This design was run with a modified .lib file in place of the original IHP SG13G2 PDK's. Gate delays, capacitances and power were changed (see the excerpt below), so these are not the results of the original IHP SG13G2. The PDK's .lef, .gds and wire RC files are unchanged.

==> config.mk <==
export PLATFORM = ihp-sg13g2
export DESIGN_NAME = exec_core
export DESIGN_NICKNAME = d
export VERILOG_FILES = /design/src/rtl/exec_core_pkg.sv /design/src/rtl/exec_alu.sv /design/src/rtl/exec_core.sv
export SDC_FILE = /design/constraint.sdc
export NUM_CORES = 2
export LEC_CHECK = 0
export BUFFER_PORTS_ARGS = -buffer_cell sg13g2_buf_2
export CORE_MARGIN = 20
export CORE_UTILIZATION = 60
export CTS_CLUSTER_DIAMETER = 100
export DETAILED_ROUTE_END_ITERATION = 6
export LIB_FILES = /design/modified/sg13g2_stdcell_typ_1p20V_25C.lib
export PLACE_DENSITY = 0.8
export SLEW_MARGIN = 20
export SYNTH_ARGS = -nofsm -noshare
export SYNTH_HDL_FRONTEND = slang
export SYNTH_HIERARCHICAL = 1
export SYNTH_SLANG_ARGS = --single-unit
==> constraint.sdc <==
create_clock -name clk -period 4.2 [get_ports clk]
set_clock_uncertainty 0.15 [all_clocks]
set_input_delay 0 -clock clk [delete_from_list [all_inputs] [get_ports clk]]
set_output_delay 0 -clock clk [all_outputs]
set_load 0.05 [all_outputs]
==> src/rtl/exec_core_pkg.sv <==
// rtl/exec_core_pkg.sv - opcodes, FSM states, fault codes and memory-op kinds for exec_core
package exec_core_pkg;

    localparam logic [15:0] OP_MOVREG = 16'h0E1A;
    localparam logic [15:0] OP_MOVNUM = 16'h0E3A;
    localparam logic [15:0] OP_SVC    = 16'h0EF0;
    localparam logic [15:0] OP_LDR    = 16'h0E59;
    localparam logic [15:0] OP_STRREG = 16'h0E78;
    localparam logic [15:0] OP_STRNUM = 16'h0E58;
    localparam logic [15:0] OP_SUBNUM = 16'h0E24;
    localparam logic [15:0] OP_SUBREG = 16'h0E04;
    localparam logic [15:0] OP_ADDNUM = 16'h0E28;
    localparam logic [15:0] OP_ADDREG = 16'h0E08;
    localparam logic [15:0] OP_ANDNUM = 16'h0E20;
    localparam logic [15:0] OP_ANDREG = 16'h0E00;
    localparam logic [15:0] OP_ORNUM  = 16'h0E38;
    localparam logic [15:0] OP_ORREG  = 16'h0E18;
    localparam logic [15:0] OP_PUSH   = 16'h0E52;
    localparam logic [15:0] OP_POP    = 16'h0E49;

    typedef enum logic [1:0] {IDLE, MEM, FAULT} state_t;

    localparam logic [1:0] FC_NONE  = 2'd0;
    localparam logic [1:0] FC_BAD   = 2'd1;
    localparam logic [1:0] FC_STACK = 2'd2;
    localparam logic [1:0] FC_STORE = 2'd3;

    typedef enum logic [1:0] {LD, ST, PUSH, POP} mem_kind_t;

endpackage

==> src/rtl/exec_alu.sv <==
// rtl/exec_alu.sv - combinational ALU; y = a op b, MOV forms pass b through
import exec_core_pkg::*;

module exec_alu #(
    parameter int DATA_W = 32
) (
    input  logic [15:0]       op,
    input  logic [DATA_W-1:0] a,
    input  logic [DATA_W-1:0] b,
    output logic [DATA_W-1:0] y
);

    always_comb begin
        y = a;
        case (op)
            OP_MOVREG, OP_MOVNUM: y = b;
            OP_ADDREG, OP_ADDNUM: y = a + b;
            OP_SUBREG, OP_SUBNUM: y = a - b;
            OP_ANDREG, OP_ANDNUM: y = a & b;
            OP_ORREG,  OP_ORNUM:  y = a | b;
            default:              y = a;
        endcase
    end

endmodule

==> src/rtl/exec_core.sv <==
// rtl/exec_core.sv - multi-cycle execution core: single-cycle ALU ops, memory ops via req/ack,
// sticky fault status
import exec_core_pkg::*;

module exec_core #(
    parameter int                DATA_W      = 32,
    parameter int                NREGS       = 16,
    parameter int                ADDR_W      = 24,
    parameter logic [ADDR_W-1:0] STACK_TOP   = 24'h7A1200,
    parameter logic [ADDR_W-1:0] STACK_LIMIT = 24'h000000,
    parameter logic [ADDR_W-1:0] STORE_LIMIT = 24'h7A1200
) (
    input  logic                     clk,
    input  logic                     rst_n,
    input  logic                     issue_valid,
    output logic                     issue_ready,
    input  logic [15:0]              opcode,
    input  logic [DATA_W-1:0]        op_a,
    input  logic [DATA_W-1:0]        op_b,
    input  logic [DATA_W-1:0]        op_c,
    output logic                     mem_req,
    output logic                     mem_we,
    output logic [ADDR_W-1:0]        mem_addr,
    output logic [DATA_W-1:0]        mem_wdata,
    input  logic [DATA_W-1:0]        mem_rdata,
    input  logic                     mem_ack,
    output logic                     svc_valid,
    output logic [DATA_W-1:0]        svc_num,
    output logic                     fault,
    output logic [1:0]               fault_code,
    input  logic [$clog2(NREGS)-1:0] dbg_idx,
    output logic [DATA_W-1:0]        dbg_data,
    output logic [31:0]              retired
);

    localparam int IDX_W = $clog2(NREGS);

    logic [DATA_W-1:0] regs [NREGS];
    logic [ADDR_W-1:0] sp;
    state_t            state;
    mem_kind_t         cur_kind;
    logic [IDX_W-1:0]  dest;

    logic [IDX_W-1:0]  ia, ib, ic;
    logic [DATA_W-1:0] ra, rb, rc, alu_b, alu_y, sum;
    logic              a_ok, b_ok, c_ok;
    logic              known, is_alu, is_svc, use_b, use_c;
    mem_kind_t         kind;
    logic [ADDR_W-1:0] addr;
    logic [1:0]        fc;

    assign ia   = op_a[IDX_W-1:0];
    assign ib   = op_b[IDX_W-1:0];
    assign ic   = op_c[IDX_W-1:0];
    assign a_ok = (op_a >> IDX_W) == '0;
    assign b_ok = (op_b >> IDX_W) == '0;
    assign c_ok = (op_c >> IDX_W) == '0;
    assign ra   = regs[ia];
    assign rb   = regs[ib];
    assign rc   = regs[ic];

    assign issue_ready = (state == IDLE);
    assign fault       = (fault_code != FC_NONE);
    assign dbg_data    = regs[dbg_idx];

    always_comb begin
        known  = 1'b1;
        is_alu = 1'b0;
        is_svc = 1'b0;
        use_b  = 1'b0;
        use_c  = 1'b0;
        kind   = LD;
        case (opcode)
            OP_MOVNUM, OP_ADDNUM, OP_SUBNUM, OP_ANDNUM, OP_ORNUM: is_alu = 1'b1;
            OP_MOVREG, OP_ADDREG, OP_SUBREG, OP_ANDREG, OP_ORREG: begin
                is_alu = 1'b1;
                use_b  = 1'b1;
            end
            OP_SVC:    is_svc = 1'b1;
            OP_LDR:    begin use_b = 1'b1; use_c = 1'b1; kind = LD; end
            OP_STRREG: begin use_b = 1'b1; use_c = 1'b1; kind = ST; end
            OP_STRNUM: begin use_b = 1'b1; kind = ST; end
            OP_PUSH:   kind = PUSH;
            OP_POP:    kind = POP;
            default:   known = 1'b0;
        endcase
    end

    assign alu_b = use_b ? rb : op_b;
    assign sum   = rb + (use_c ? rc : op_c);

    exec_alu #(.DATA_W(DATA_W)) u_alu (
        .op (opcode),
        .a  (ra),
        .b  (alu_b),
        .y  (alu_y)
    );

    // Address and fault priority: bad encoding first, then stack, then store limit.
    always_comb begin
        addr = sum[ADDR_W-1:0];
        if (kind == PUSH)     addr = sp - ADDR_W'(4);
        else if (kind == POP) addr = sp;
        fc = FC_NONE;
        if (!known || (!is_svc && !a_ok) || (use_b && !b_ok) || (use_c && !c_ok))
            fc = FC_BAD;
        else if (!is_alu && !is_svc && kind == PUSH &&
                 {1'b0, sp} < ({1'b0, STACK_LIMIT} + (ADDR_W+1)'(4)))
            fc = FC_STACK;
        else if (!is_alu && !is_svc && kind == POP &&
                 ({1'b0, sp} + (ADDR_W+1)'(4)) > {1'b0, STACK_TOP})
            fc = FC_STACK;
        else if (!is_alu && !is_svc && kind == ST && addr >= STORE_LIMIT)
            fc = FC_STORE;
    end

    always_ff @(posedge clk) begin
        if (!rst_n) begin
            for (int i = 0; i < NREGS; i++) regs[i] <= '0;
            sp         <= STACK_TOP;
            state      <= IDLE;
            retired    <= '0;
            fault_code <= FC_NONE;
            mem_req    <= 1'b0;
            mem_we     <= 1'b0;
            mem_addr   <= '0;
            mem_wdata  <= '0;
            svc_valid  <= 1'b0;
            svc_num    <= '0;
            cur_kind   <= LD;
            dest       <= '0;
        end else begin
            svc_valid <= 1'b0;
            case (state)
                IDLE: if (issue_valid) begin
                    if (fc != FC_NONE) begin
                        state      <= FAULT;
                        fault_code <= fc;
                    end else if (is_alu) begin
                        regs[ia] <= alu_y;
                        retired  <= retired + 32'd1;
                    end else if (is_svc) begin
                        svc_valid <= 1'b1;
                        svc_num   <= op_a;
                        retired   <= retired + 32'd1;
                    end else begin
                        state     <= MEM;
                        mem_req   <= 1'b1;
                        mem_we    <= (kind == ST) || (kind == PUSH);
                        mem_addr  <= addr;
                        mem_wdata <= ra;
                        cur_kind  <= kind;
                        dest      <= ia;
                    end
                end
                MEM: if (mem_ack) begin
                    mem_req <= 1'b0;
                    state   <= IDLE;
                    retired <= retired + 32'd1;
                    if (cur_kind == LD || cur_kind == POP) regs[dest] <= mem_rdata;
                    if (cur_kind == PUSH) sp <= mem_addr;
                    if (cur_kind == POP)  sp <= mem_addr + ADDR_W'(4);
                end
                FAULT: ;
                default: state <= IDLE;
            endcase
        end
    end

endmodule

==> ihp-sg13g2_excerpts/config.mk <==
# From ihp-sg13g2/config.mk (excerpt)
# The design's config.mk overrides what is set with ?=.
export DONT_USE_CELLS += \
sg13g2_lgcp_1 \
sg13g2_sighold \
sg13g2_slgcp_1 \
sg13g2_dfrbp_2
export CORE_MARGIN ?= 17.5
export PLACE_DENSITY ?= 0.65
export MIN_ROUTING_LAYER    ?= Metal2
export MAX_ROUTING_LAYER    ?= Metal5
==> ihp-sg13g2_excerpts/tech.lef <==
# From ihp-sg13g2/lef/sg13g2_tech.lef (excerpt)
LAYER Metal2
  TYPE ROUTING ;
  DIRECTION VERTICAL ;
  PITCH 0.48 ;
  WIDTH 0.20 ;
END Metal2
LAYER Metal3
  TYPE ROUTING ;
  DIRECTION HORIZONTAL ;
  PITCH 0.42 ;
  WIDTH 0.20 ;
END Metal3
LAYER Metal4
  TYPE ROUTING ;
  DIRECTION VERTICAL ;
  PITCH 0.48 ;
  WIDTH 0.20 ;
END Metal4
LAYER Metal5
  TYPE ROUTING ;
  DIRECTION HORIZONTAL ;
  PITCH 0.42 ;
  WIDTH 0.20 ;
END Metal5
# From ihp-sg13g2/lef/sg13g2_stdcell.lef (excerpt)
SITE CoreSite
  CLASS CORE ;
  SIZE 0.48 BY 3.78 ;
END CoreSite
==> ihp-sg13g2_excerpts/setRC.tcl <==
# From ihp-sg13g2/setRC.tcl (excerpt)
# kohm/um and pF/um, for estimates until the routed wires are extracted.
set_layer_rc -layer Metal2 -resistance 2.53519E-03 -capacitance 1.69121E-04
set_layer_rc -layer Metal3 -resistance 1.54329E-03 -capacitance 1.82832E-04
set_layer_rc -layer Metal4 -resistance 6.31424E-04 -capacitance 1.66454E-04
set_layer_rc -layer Metal5 -resistance 6.84051E-04 -capacitance 8.57431E-05
set_wire_rc -signal -resistance 2.07259E-03 -capacitance 1.73072E-04
set_wire_rc -clock -resistance 2.48603E-03 -capacitance 1.44812E-04
==> ihp-sg13g2_excerpts/modified/cells.lib <==
/* modified .lib (not the original values) */
/* Excerpt of the modified library that the flow read. Cells: for some kinds of gate, the type with
   the most instances after synthesis. It also covers part of the worst setup path after layout.
   Delay tables are given for some arcs of that path, cut to the rows and columns near its slews and
   loads. Of an arc's conditions, only those that set its delay on the path are kept. Further tables
   are examples, with their first few index points only. Everything else is left out. */
/* /design/modified/sg13g2_stdcell_typ_1p20V_25C.lib (modified) */
library (sg13g2_stdcell_typ_1p20V_25C) {
  delay_model : table_lookup;
  capacitive_load_unit (1,pf);
  leakage_power_unit : "1pW";
  time_unit : "1ns";
  voltage_unit : "1V";
  input_threshold_pct_fall : 50;
  input_threshold_pct_rise : 50;
  nom_voltage : 1.2;
  output_threshold_pct_fall : 50;
  output_threshold_pct_rise : 50;
  slew_lower_threshold_pct_fall : 20;
  slew_lower_threshold_pct_rise : 20;
  slew_upper_threshold_pct_fall : 80;
  slew_upper_threshold_pct_rise : 80;
  power_lut_template (POWER_7x7ds1) {
    variable_1 : input_transition_time;
    variable_2 : total_output_net_capacitance;
  }
  lu_table_template (TIMING_DELAY_7x7ds1) {
    variable_1 : input_net_transition;
    variable_2 : total_output_net_capacitance;
  }
  power_lut_template (passive_POWER_7x1ds1) {
    variable_1 : input_transition_time;
  }
  cell (sg13g2_a21oi_1) {
    area : 9.072;
    cell_leakage_power : 84.713;
    pin (Y) {
      direction : "output";
      function : "!((A1*A2)+B1)";
      timing () {
        related_pin : "B1";
        timing_sense : negative_unate;
        timing_type : combinational;
        when : "(A1 * !A2)";
        cell_fall (TIMING_DELAY_7x7ds1) {
          index_1 ("0.0186, 0.0966, 0.174");
          index_2 ("0.001, 0.0234");
          values ( \
            "0.0207028, 0.0691484", \
            "0.0409651, 0.112086", \
            "0.0517474, 0.144168" \
          );
        }
      }
    }
    pin (A1) {
      direction : "input";
      capacitance : 0.00343587;
    }
    pin (A2) {
      direction : "input";
      capacitance : 0.00347642;
    }
    pin (B1) {
      direction : "input";
      capacitance : 0.00328125;
    }
  }
  cell (sg13g2_and2_1) {
    area : 9.072;
    cell_leakage_power : 66.0528;
    pin (X) {
      direction : "output";
      function : "(A*B)";
      timing () {
        related_pin : "A";
        timing_sense : positive_unate;
        timing_type : combinational;
        cell_rise (TIMING_DELAY_7x7ds1) {
          index_1 ("0.0186, 0.0966, 0.174");
          index_2 ("0.001, 0.0234, 0.039");
          values ( \
            "0.0563529, 0.11482, 0.151967", \
            "0.0837141, 0.143008, 0.180091", \
            "0.101669, 0.161666, 0.198941" \
          );
        }
      }
    }
    pin (A) {
      direction : "input";
      capacitance : 0.00246628;
    }
    pin (B) {
      direction : "input";
      capacitance : 0.00246004;
    }
  }
  cell (sg13g2_buf_1) {
    area : 7.2576;
    cell_leakage_power : 62.8807;
    pin (X) {
      direction : "output";
      function : "A";
    }
    pin (A) {
      direction : "input";
      capacitance : 0.00269343;
    }
  }
  cell (sg13g2_dfrbpq_1) {
    area : 48.9888;
    cell_leakage_power : 280.784;
    pin (Q) {
      direction : "output";
      function : "IQ";
      timing () {
        related_pin : "CLK";
        timing_sense : non_unate;
        timing_type : rising_edge;
        cell_rise (TIMING_DELAY_7x7ds1) {
          index_1 ("0.0186, 0.0966, 0.174");
          index_2 ("0.001, 0.0234, 0.039");
          values ( \
            "0.114108, 0.161736, 0.193357", \
            "0.141535, 0.189582, 0.221288", \
            "0.160273, 0.208232, 0.23993" \
          );
        }
      }
    }
    pin (CLK) {
      direction : "input";
      capacitance : 0.00254811;
      internal_power () {
        rise_power (passive_POWER_7x1ds1) {
          index_1 ("0.0186, 0.0966");
          values ( \
            "0.0119305, 0.0115133" \
          );
        }
      }
    }
    pin (D) {
      direction : "input";
      capacitance : 0.00130605;
    }
    pin (RESET_B) {
      direction : "input";
      capacitance : 0.00467973;
    }
    ff (IQ,IQN) {
      clear : "RESET_B'";
      clocked_on : "CLK";
      next_state : "D";
    }
  }
  cell (sg13g2_dlygate4sd3_1) {
    area : 16.3296;
    pin (X) {
      direction : "output";
      function : "A";
      timing () {
        related_pin : "A";
        timing_sense : positive_unate;
        timing_type : combinational;
        cell_fall (TIMING_DELAY_7x7ds1) {
          index_1 ("0.0186, 0.0966");
          index_2 ("0.001, 0.0234");
          values ( \
            "0.229715, 0.279713", \
            "0.257328, 0.307311" \
          );
        }
      }
    }
    pin (A) {
      direction : "input";
      capacitance : 0.00178708;
    }
  }
  cell (sg13g2_inv_1) {
    area : 5.4432;
    cell_leakage_power : 53.5527;
    pin (Y) {
      direction : "output";
      function : "!(A)";
      timing () {
        related_pin : "A";
        timing_sense : negative_unate;
        timing_type : combinational;
        cell_rise (TIMING_DELAY_7x7ds1) {
          index_1 ("0.0186, 0.0966, 0.174");
          index_2 ("0.001, 0.0234, 0.039");
          values ( \
            "0.0119275, 0.0492402, 0.0743195", \
            "0.0231034, 0.0738798, 0.0999584", \
            "0.0286864, 0.0933974, 0.122517" \
          );
        }
      }
    }
    pin (A) {
      direction : "input";
      capacitance : 0.00263805;
    }
  }
  cell (sg13g2_mux2_1) {
    area : 18.144;
    pin (X) {
      direction : "output";
      function : "(!S*A0)+(S*A1)";
      timing () {
        related_pin : "S";
        timing_sense : negative_unate;
        timing_type : combinational;
        when : "(A0 * !A1)";
        cell_fall (TIMING_DELAY_7x7ds1) {
          index_1 ("0.0186, 0.0966, 0.174");
          index_2 ("0.0234, 0.039, 0.0648, 0.108");
          values ( \
            "0.130998, 0.154119, 0.191391, 0.253092", \
            "0.152318, 0.175517, 0.212795, 0.274508", \
            "0.165858, 0.189153, 0.226404, 0.288137" \
          );
        }
      }
    }
    pin (A0) {
      direction : "input";
      capacitance : 0.00300299;
    }
    pin (A1) {
      direction : "input";
      capacitance : 0.00311538;
    }
    pin (S) {
      direction : "input";
      capacitance : 0.00545433;
    }
  }
  cell (sg13g2_mux4_1) {
    area : 38.1024;
    cell_leakage_power : 269.685;
    pin (X) {
      direction : "output";
      function : "(A0*(!S0*!S1))+(A1*(S0*!S1))+(A2*(!S0*S1))+(A3*(S0*S1))";
      internal_power () {
        related_pin : "S1";
        rise_power (POWER_7x7ds1) {
          index_1 ("0.0186, 0.0966");
          index_2 ("0.001, 0.0234");
          values ( \
            "0.00713901, 0.00742624", \
            "0.00742068, 0.00776858" \
          );
        }
      }
    }
    pin (A0) {
      direction : "input";
      capacitance : 0.00300499;
    }
    pin (A1) {
      direction : "input";
      capacitance : 0.00298052;
    }
    pin (A2) {
      direction : "input";
      capacitance : 0.00300353;
    }
    pin (A3) {
      direction : "input";
      capacitance : 0.00307023;
    }
    pin (S0) {
      direction : "input";
      capacitance : 0.00890868;
    }
    pin (S1) {
      direction : "input";
      capacitance : 0.00541949;
    }
  }
  cell (sg13g2_nand3_1) {
    area : 9.072;
    cell_leakage_power : 81.0819;
    pin (Y) {
      direction : "output";
      function : "!(A*B*C)";
    }
    pin (A) {
      direction : "input";
      capacitance : 0.00285097;
    }
    pin (B) {
      direction : "input";
      capacitance : 0.0029794;
    }
    pin (C) {
      direction : "input";
      capacitance : 0.00294938;
    }
  }
  cell (sg13g2_nand4_1) {
    area : 10.8864;
    pin (Y) {
      direction : "output";
      function : "!(A*B*C*D)";
      timing () {
        related_pin : "C";
        timing_sense : negative_unate;
        timing_type : combinational;
        cell_rise (TIMING_DELAY_7x7ds1) {
          index_1 ("0.0186, 0.0966, 0.174");
          index_2 ("0.001, 0.0234");
          values ( \
            "0.0177108, 0.051873", \
            "0.0342857, 0.0750438", \
            "0.0438894, 0.0940056" \
          );
        }
      }
    }
    pin (A) {
      direction : "input";
      capacitance : 0.00284232;
    }
    pin (B) {
      direction : "input";
      capacitance : 0.00298024;
    }
    pin (C) {
      direction : "input";
      capacitance : 0.00299878;
    }
    pin (D) {
      direction : "input";
      capacitance : 0.00296935;
    }
  }
  cell (sg13g2_nor2_1) {
    area : 7.2576;
    cell_leakage_power : 56.388;
    pin (Y) {
      direction : "output";
      function : "!(A+B)";
    }
    pin (A) {
      direction : "input";
      capacitance : 0.00370963;
    }
    pin (B) {
      direction : "input";
      capacitance : 0.00356125;
    }
  }
  cell (sg13g2_nor4_1) {
    area : 10.8864;
    pin (Y) {
      direction : "output";
      function : "!(A+B+C+D)";
      timing () {
        related_pin : "D";
        timing_sense : negative_unate;
        timing_type : combinational;
        cell_rise (TIMING_DELAY_7x7ds1) {
          index_1 ("0.0186, 0.0966, 0.174");
          index_2 ("0.001, 0.0234");
          values ( \
            "0.0413438, 0.197597", \
            "0.0555294, 0.212373", \
            "0.0665475, 0.228092" \
          );
        }
      }
    }
    pin (A) {
      direction : "input";
      capacitance : 0.00364383;
    }
    pin (B) {
      direction : "input";
      capacitance : 0.00366366;
    }
    pin (C) {
      direction : "input";
      capacitance : 0.00362624;
    }
    pin (D) {
      direction : "input";
      capacitance : 0.00345576;
    }
  }
  cell (sg13g2_o21ai_1) {
    area : 9.072;
    cell_leakage_power : 65.8528;
    pin (Y) {
      direction : "output";
      function : "!((A1+A2)*B1)";
      timing () {
        related_pin : "A2";
        timing_sense : negative_unate;
        timing_type : combinational;
        cell_rise (TIMING_DELAY_7x7ds1) {
          index_1 ("0.0186, 0.0966");
          index_2 ("0.001, 0.0234");
          values ( \
            "0.0444477, 0.164437", \
            "0.066802, 0.191514" \
          );
        }
      }
      internal_power () {
        related_pin : "B1";
        rise_power (POWER_7x7ds1) {
          index_1 ("0.0186, 0.0966");
          index_2 ("0.001, 0.0234");
          values ( \
            "0.00155353, 0.00202463", \
            "0.00141284, 0.00180812" \
          );
        }
      }
    }
    pin (A1) {
      direction : "input";
      capacitance : 0.00337155;
    }
    pin (A2) {
      direction : "input";
      capacitance : 0.0033406;
    }
    pin (B1) {
      direction : "input";
      capacitance : 0.00320963;
    }
  }
  cell (sg13g2_or2_1) {
    area : 9.072;
    cell_leakage_power : 56.2985;
    pin (X) {
      direction : "output";
      function : "(A+B)";
      timing () {
        related_pin : "A";
        timing_sense : positive_unate;
        timing_type : combinational;
        cell_rise (TIMING_DELAY_7x7ds1) {
          index_1 ("0.0186, 0.0966, 0.174");
          index_2 ("0.001, 0.0234");
          values ( \
            "0.0326927, 0.0709578", \
            "0.0542476, 0.0928162", \
            "0.0681483, 0.107221" \
          );
        }
      }
    }
    pin (A) {
      direction : "input";
      capacitance : 0.00291312;
    }
    pin (B) {
      direction : "input";
      capacitance : 0.0027106;
    }
  }
  cell (sg13g2_tiehi) {
    area : 7.2576;
    cell_leakage_power : 33.0977;
    pin (L_HI) {
      direction : "output";
      function : "1";
    }
  }
  cell (sg13g2_xnor2_1) {
    area : 14.5152;
    cell_leakage_power : 130.494;
    pin (Y) {
      direction : "output";
      function : "!(A^B)";
      timing () {
        related_pin : "A";
        timing_sense : positive_unate;
        timing_type : combinational;
        when : "B";
        cell_rise (TIMING_DELAY_7x7ds1) {
          index_1 ("0.0186, 0.0966");
          index_2 ("0.001, 0.0234, 0.039");
          values ( \
            "0.0357332, 0.0690425, 0.0902394", \
            "0.0509159, 0.0847078, 0.106009" \
          );
        }
      }
    }
    pin (A) {
      direction : "input";
      capacitance : 0.00708346;
    }
    pin (B) {
      direction : "input";
      capacitance : 0.00641127;
    }
  }
}
# results with the modified .lib
# The excerpt's cells in the synthesized netlist
# synth_cell_usage
cell,n,area_um2
buf_1,898,6517.3
o21ai_1,762,6912.9
dfrbpq_1,669,32773.5
nand3_1,589,5343.4
mux4_1,587,22366.1
a21oi_1,188,1705.5
nor2_1,137,994.3
xnor2_1,110,1596.7
and2_1,94,852.8
inv_1,89,484.4
mux2_1,86,1560.4
nand4_1,39,424.6
or2_1,39,353.8
nor4_1,35,381.0
tiehi,1,7.3
other types (25),808,9136.3
all cells,5131,91410.3

# Slew, load and delay along the final worst setup path
# Extracted parasitics: loads include the wires, and delays are computed at the effective capacitance, not at the whole load.
# layout_launch
path_kind,input-to-reg
port_arrival_ns,0.0000
# layout_path_arcs
cell,arc,edge_in_out,input_wire_delay_ns,input_slew_ns,fanout,output_load_pF,arc_delay_ns
dlygate4sd3_1,A to X,fall to fall,0.0001,0.0002,1,0.0079,0.2386
buf_2,A to X,fall to fall,0.0001,0.0325,5,0.0325,0.0698
buf_1,A to X,fall to fall,0.0009,0.0397,5,0.0293,0.0832
nor2b_2,A to Y,fall to rise,0.0005,0.0619,3,0.0130,0.0463
a22oi_1,A2 to Y,rise to fall,0.0001,0.0434,1,0.0058,0.0732
o21ai_1,A2 to Y,fall to rise,0.0001,0.0568,1,0.0088,0.0980
a21oi_1,A2 to Y,rise to fall,0.0001,0.0924,2,0.0096,0.1024
nor2_1,A to Y,fall to rise,0.0001,0.0722,3,0.0192,0.0976
buf_1,A to X,rise to rise,0.0003,0.1003,8,0.0679,0.1745
buf_1,A to X,rise to rise,0.0016,0.1795,8,0.0556,0.1668
mux2_1,S to X,rise to fall,0.0002,0.1478,8,0.0464,0.1944
nor4_1,D to Y,fall to rise,0.0008,0.0999,2,0.0086,0.1092
(+9 left out),--,--,--,--,--,--,--
a21oi_1,B1 to Y,rise to fall,0.0006,0.0780,1,0.0047,0.0470
nor3_1,A to Y,fall to rise,0.0000,0.0447,5,0.0276,0.1863
o21ai_1,B1 to Y,rise to fall,0.0007,0.2136,3,0.0138,0.1133
nand4_1,C to Y,fall to rise,0.0002,0.0933,2,0.0141,0.0572
xnor2_1,A to Y,rise to rise,0.0001,0.0456,1,0.0055,0.0476
o21ai_1,A2 to Y,rise to fall,0.0000,0.0387,1,0.0048,0.0470
nor2b_1,B_N to Y,fall to fall,0.0000,0.0458,1,0.0057,0.0475
a21oi_1,B1 to Y,fall to rise,0.0000,0.0235,1,0.0352,0.2303
buf_1,A to X,rise to rise,0.0018,0.2866,2,0.0081,0.0940
buf_1,A to X,rise to rise,0.0000,0.0318,8,0.0482,0.1209
buf_1,A to X,rise to rise,0.0016,0.1287,8,0.0438,0.1371
o21ai_1,A1 to Y,rise to fall,0.0008,0.1174,1,0.0038,0.0693
# layout_path_end
arrival_time_ns,3.8878
required_ns,4.1805
slack_ns,0.2926

# results with the modified .lib
==> impl_metrics.ini <==
[status]
outcome = complete, but fails checks
violations = fanout limit

[yosys]
synthTopCellsByCount = buf_1 (898), o21ai_1 (762), dfrbpq_1 (669)
yosysSeqAreaShare_pct = 35.9
yosys-top-cells-area = dfrbpq_1 (36%), mux4_1 (24%), o21ai_1 (7.6%)
synth_top_cell_by_area = dfrbpq_1
dominantRegCellSynth = dfrbpq_1
synth_cell_types = 40
ys_ff_latch = 669
synth.most_common_cell = buf_1
synth_top_area_share_pct = 35.9
syn-instance-count = 5131
ys.warnings.count = 4
syn_area_um2 = 91400
syn_avg_cell_area_um2 = 17.8

[floorplan]
dieArea_um2 = 185000
initial_core_util_pct = 60.8
fp.dieH_um = 430
core_um2 = 150000
tap-cell-count = 0
die_w_um = 430
pin_count = 311
row_count = 102

[worst_setup_path]
cp-end-kind = flip-flop
crit_arrival_ns = 3.89
cp-startpoint = opcode[1]
r2r_start = regs[3][6]
worstPathRequired_ns = 4.18
crit_top_cell = buf_1
critPathSlowestCell = a221oi_1
critPathKind = in -> reg
cp_max_fo = 8
crit_path_max_incr_delay_ns = 0.27
start_kind = input pin

[final_layout]
final_layout_size_suffix_gt1_share_pct = 7.84
ff_latch_area_um2 = 32800
fillerInstances = 6458
n_antenna_cell = 0
fin_util_pct = 68.5
nets = 6131
multi_input_area_um2 = 50000
syn2layout_area_growth_pct = 12.5
stdcell_count = 5992

[drt]
ant_nets = 0
drtIter0Drc = 4900
wl_per_cell_um = 42.2
drc_errors = 0
dr.pass1.iters = 5
dr_total_vias = 47200
wirelength_um = 253000
vias_per_cell = 7.88

[timing]
setup-violations-final = 0
fanout_violations = 1
worst_slew_pin_slew_ns = 0.706
maxSlewHeadroom_pct = 71.9
rsz0062_at_grt = false
timing.final.crit_period_ns = 3.91
hold_violations = 0
fmax_mhz = 256
drv_slew = 0
tns_ns = 0
fin_crit_sh_pct = 93.0

[run]
max_cap_viol_count = 0

[placed_design]
gp_congestion = 0.566
place_hpwl_um = 190000
io_buffers = 310
dp.cells = 5754

[power_and_ir_drop]
p_sw_mw = 2.77
p_int_mw = 14.5
power.density_nw_per_um2 = 168
leakage_nw = 2120
swShare_pct = 16.1
seqPwrFrac_pct = 54.2
vdd_drop_max_mv = 2.85
pwr-share-comb_pct = 8.0
clockPowerShare_pct = 37.9

[clocking]
clock_path_buffers = 3
clk_latency_ns = 0.25
holdBufCountCts = 109
post-cts-setup-buffers = 0
ctsResizeCount = 0
cts_made_buffers = 102
htree_num_levels = 4
path_clk_slew_ns = 0.02
tritoncts = built
clock-sinks = 669
cts_root_buf = buf_16

[global_route]
grt.total_usage_pct = 16.9
first_global_vias = 43500
antenna_found_initial = 0
gr-total-overflow = 0
grt_pass1_wl_um = 360000
grt_max_degree = 17

[min_path]
hold_path_class = in -> reg
hp-start = mem_rdata[10]
[layout by cell type, fill, tap and decap left out, types with 6 or more instances in the layout]
master	instances
o21ai_1	762
dfrbpq_1	669
tiehi	669
buf_1	633
nand3_1	589
mux4_1	587
buf_2	329
a21oi_1	188
nand2_1	157
nor2_1	137
dlygate4sd3_1	121
buf_16	113
xnor2_1	110
and2_1	94
inv_1	89
mux2_1	86
a22oi_1	74
nor2b_1	71
nand3b_1	65
nor3_1	63
a21o_1	52
xor2_1	44
nand2b_1	40
or2_1	39
nand4_1	39
nor4_1	35
a221oi_1	34
and3_1	27
and4_1	18
or3_1	17
or4_1	13
a21oi_2	7
nor4_2	6
[worst max-delay path, delay by kind of cell]
| kind | cells | cell delay (ns) |
|---|---|---|
| buffers and inverters | 8 | 1.08 |
| AO/OA/AOI/OAI | 12 | 1.26 |
| XOR/XNOR | 1 | 0.05 |
| multiplexers | 2 | 0.32 |
| AND/OR/NAND/NOR | 10 | 1.18 |
[flip-flops by register name (all words and copies together) (netlist names)]
register	cells
regs	512
mem_wdata	32
retired	32
svc_num	32
mem_addr	24
sp	24
dest	4
cur_kind	2
fault_code	2
state	2
mem_req	1
mem_we	1
svc_valid	1
[per-stage QoR]
stage	hold WS, ns	power [mW]	setup slack [ns]	area (µm²)
after global placement	-0.0299	10.6	0.421	95700
after CTS	0.00171	17.1	0.547	103000
final	0.0252	17.2	0.293	103000
after global routing	0.00213	17.5	0.141	103000
after floorplan	-0.0816	10.4	1.02	96300
after detailed placement	-0.0272	10.6	0.351	95700
[final timing paths]
kind / to / slack [ns] / depth (start not counted)
max: regs[2][30] / 0.29 / 33
min reg2reg: regs[6][30] / 0.06 / 2
max reg2reg: regs[2][30] / 0.58 / 26
min: regs[15][10] / 0.03 / 3
[kinds of logic after synthesis]
| family | synth area share (%) |
|---|---|
| and+or+nand+nor | 14.4 |
| muxes | 26.2 |
| DFF | 35.9 |
| buffers and inverters | 9.43 |
| other | 0.00794 |
| xor gates and xnor gates | 2.45 |
| AOI/OAI and AO/OA | 11.7 |
[metal layers]
layer	vias up	global-route usage [%]	routed length, µm	share of wire [%]
Metal4	152	2.70	30600	12
Metal2	22400	40.7	113000	45
Metal1	20900	-	-	-
Metal3	3760	25.4	106000	42
Metal5	-	0.466	2610	1.0
[area by class of cell]
type | count | share of cell area, %
timing repair buffer | 1083 | 9.30
multi-input combinational | 3364 | 48.6
clock inverter | 2 | 0.0176
tie | 669 | 4.72
inverter | 90 | 0.478
sequential | 669 | 31.9
clock buffer | 115 | 5.01
[power by group through the flow]
stage / sequential, mW / clock [mW] / combinational [mW]
after floorplan: 9.39 / 0 / 1.02
after global placement: 9.39 / 0 / 1.24
after detailed placement: 9.39 / 0 / 1.25
after CTS: 9.34 / 6.45 / 1.32
after global routing: 9.34 / 6.70 / 1.42
final: 9.34 / 6.53 / 1.37
No activity file was read; power rests on OpenSTA's default activity.
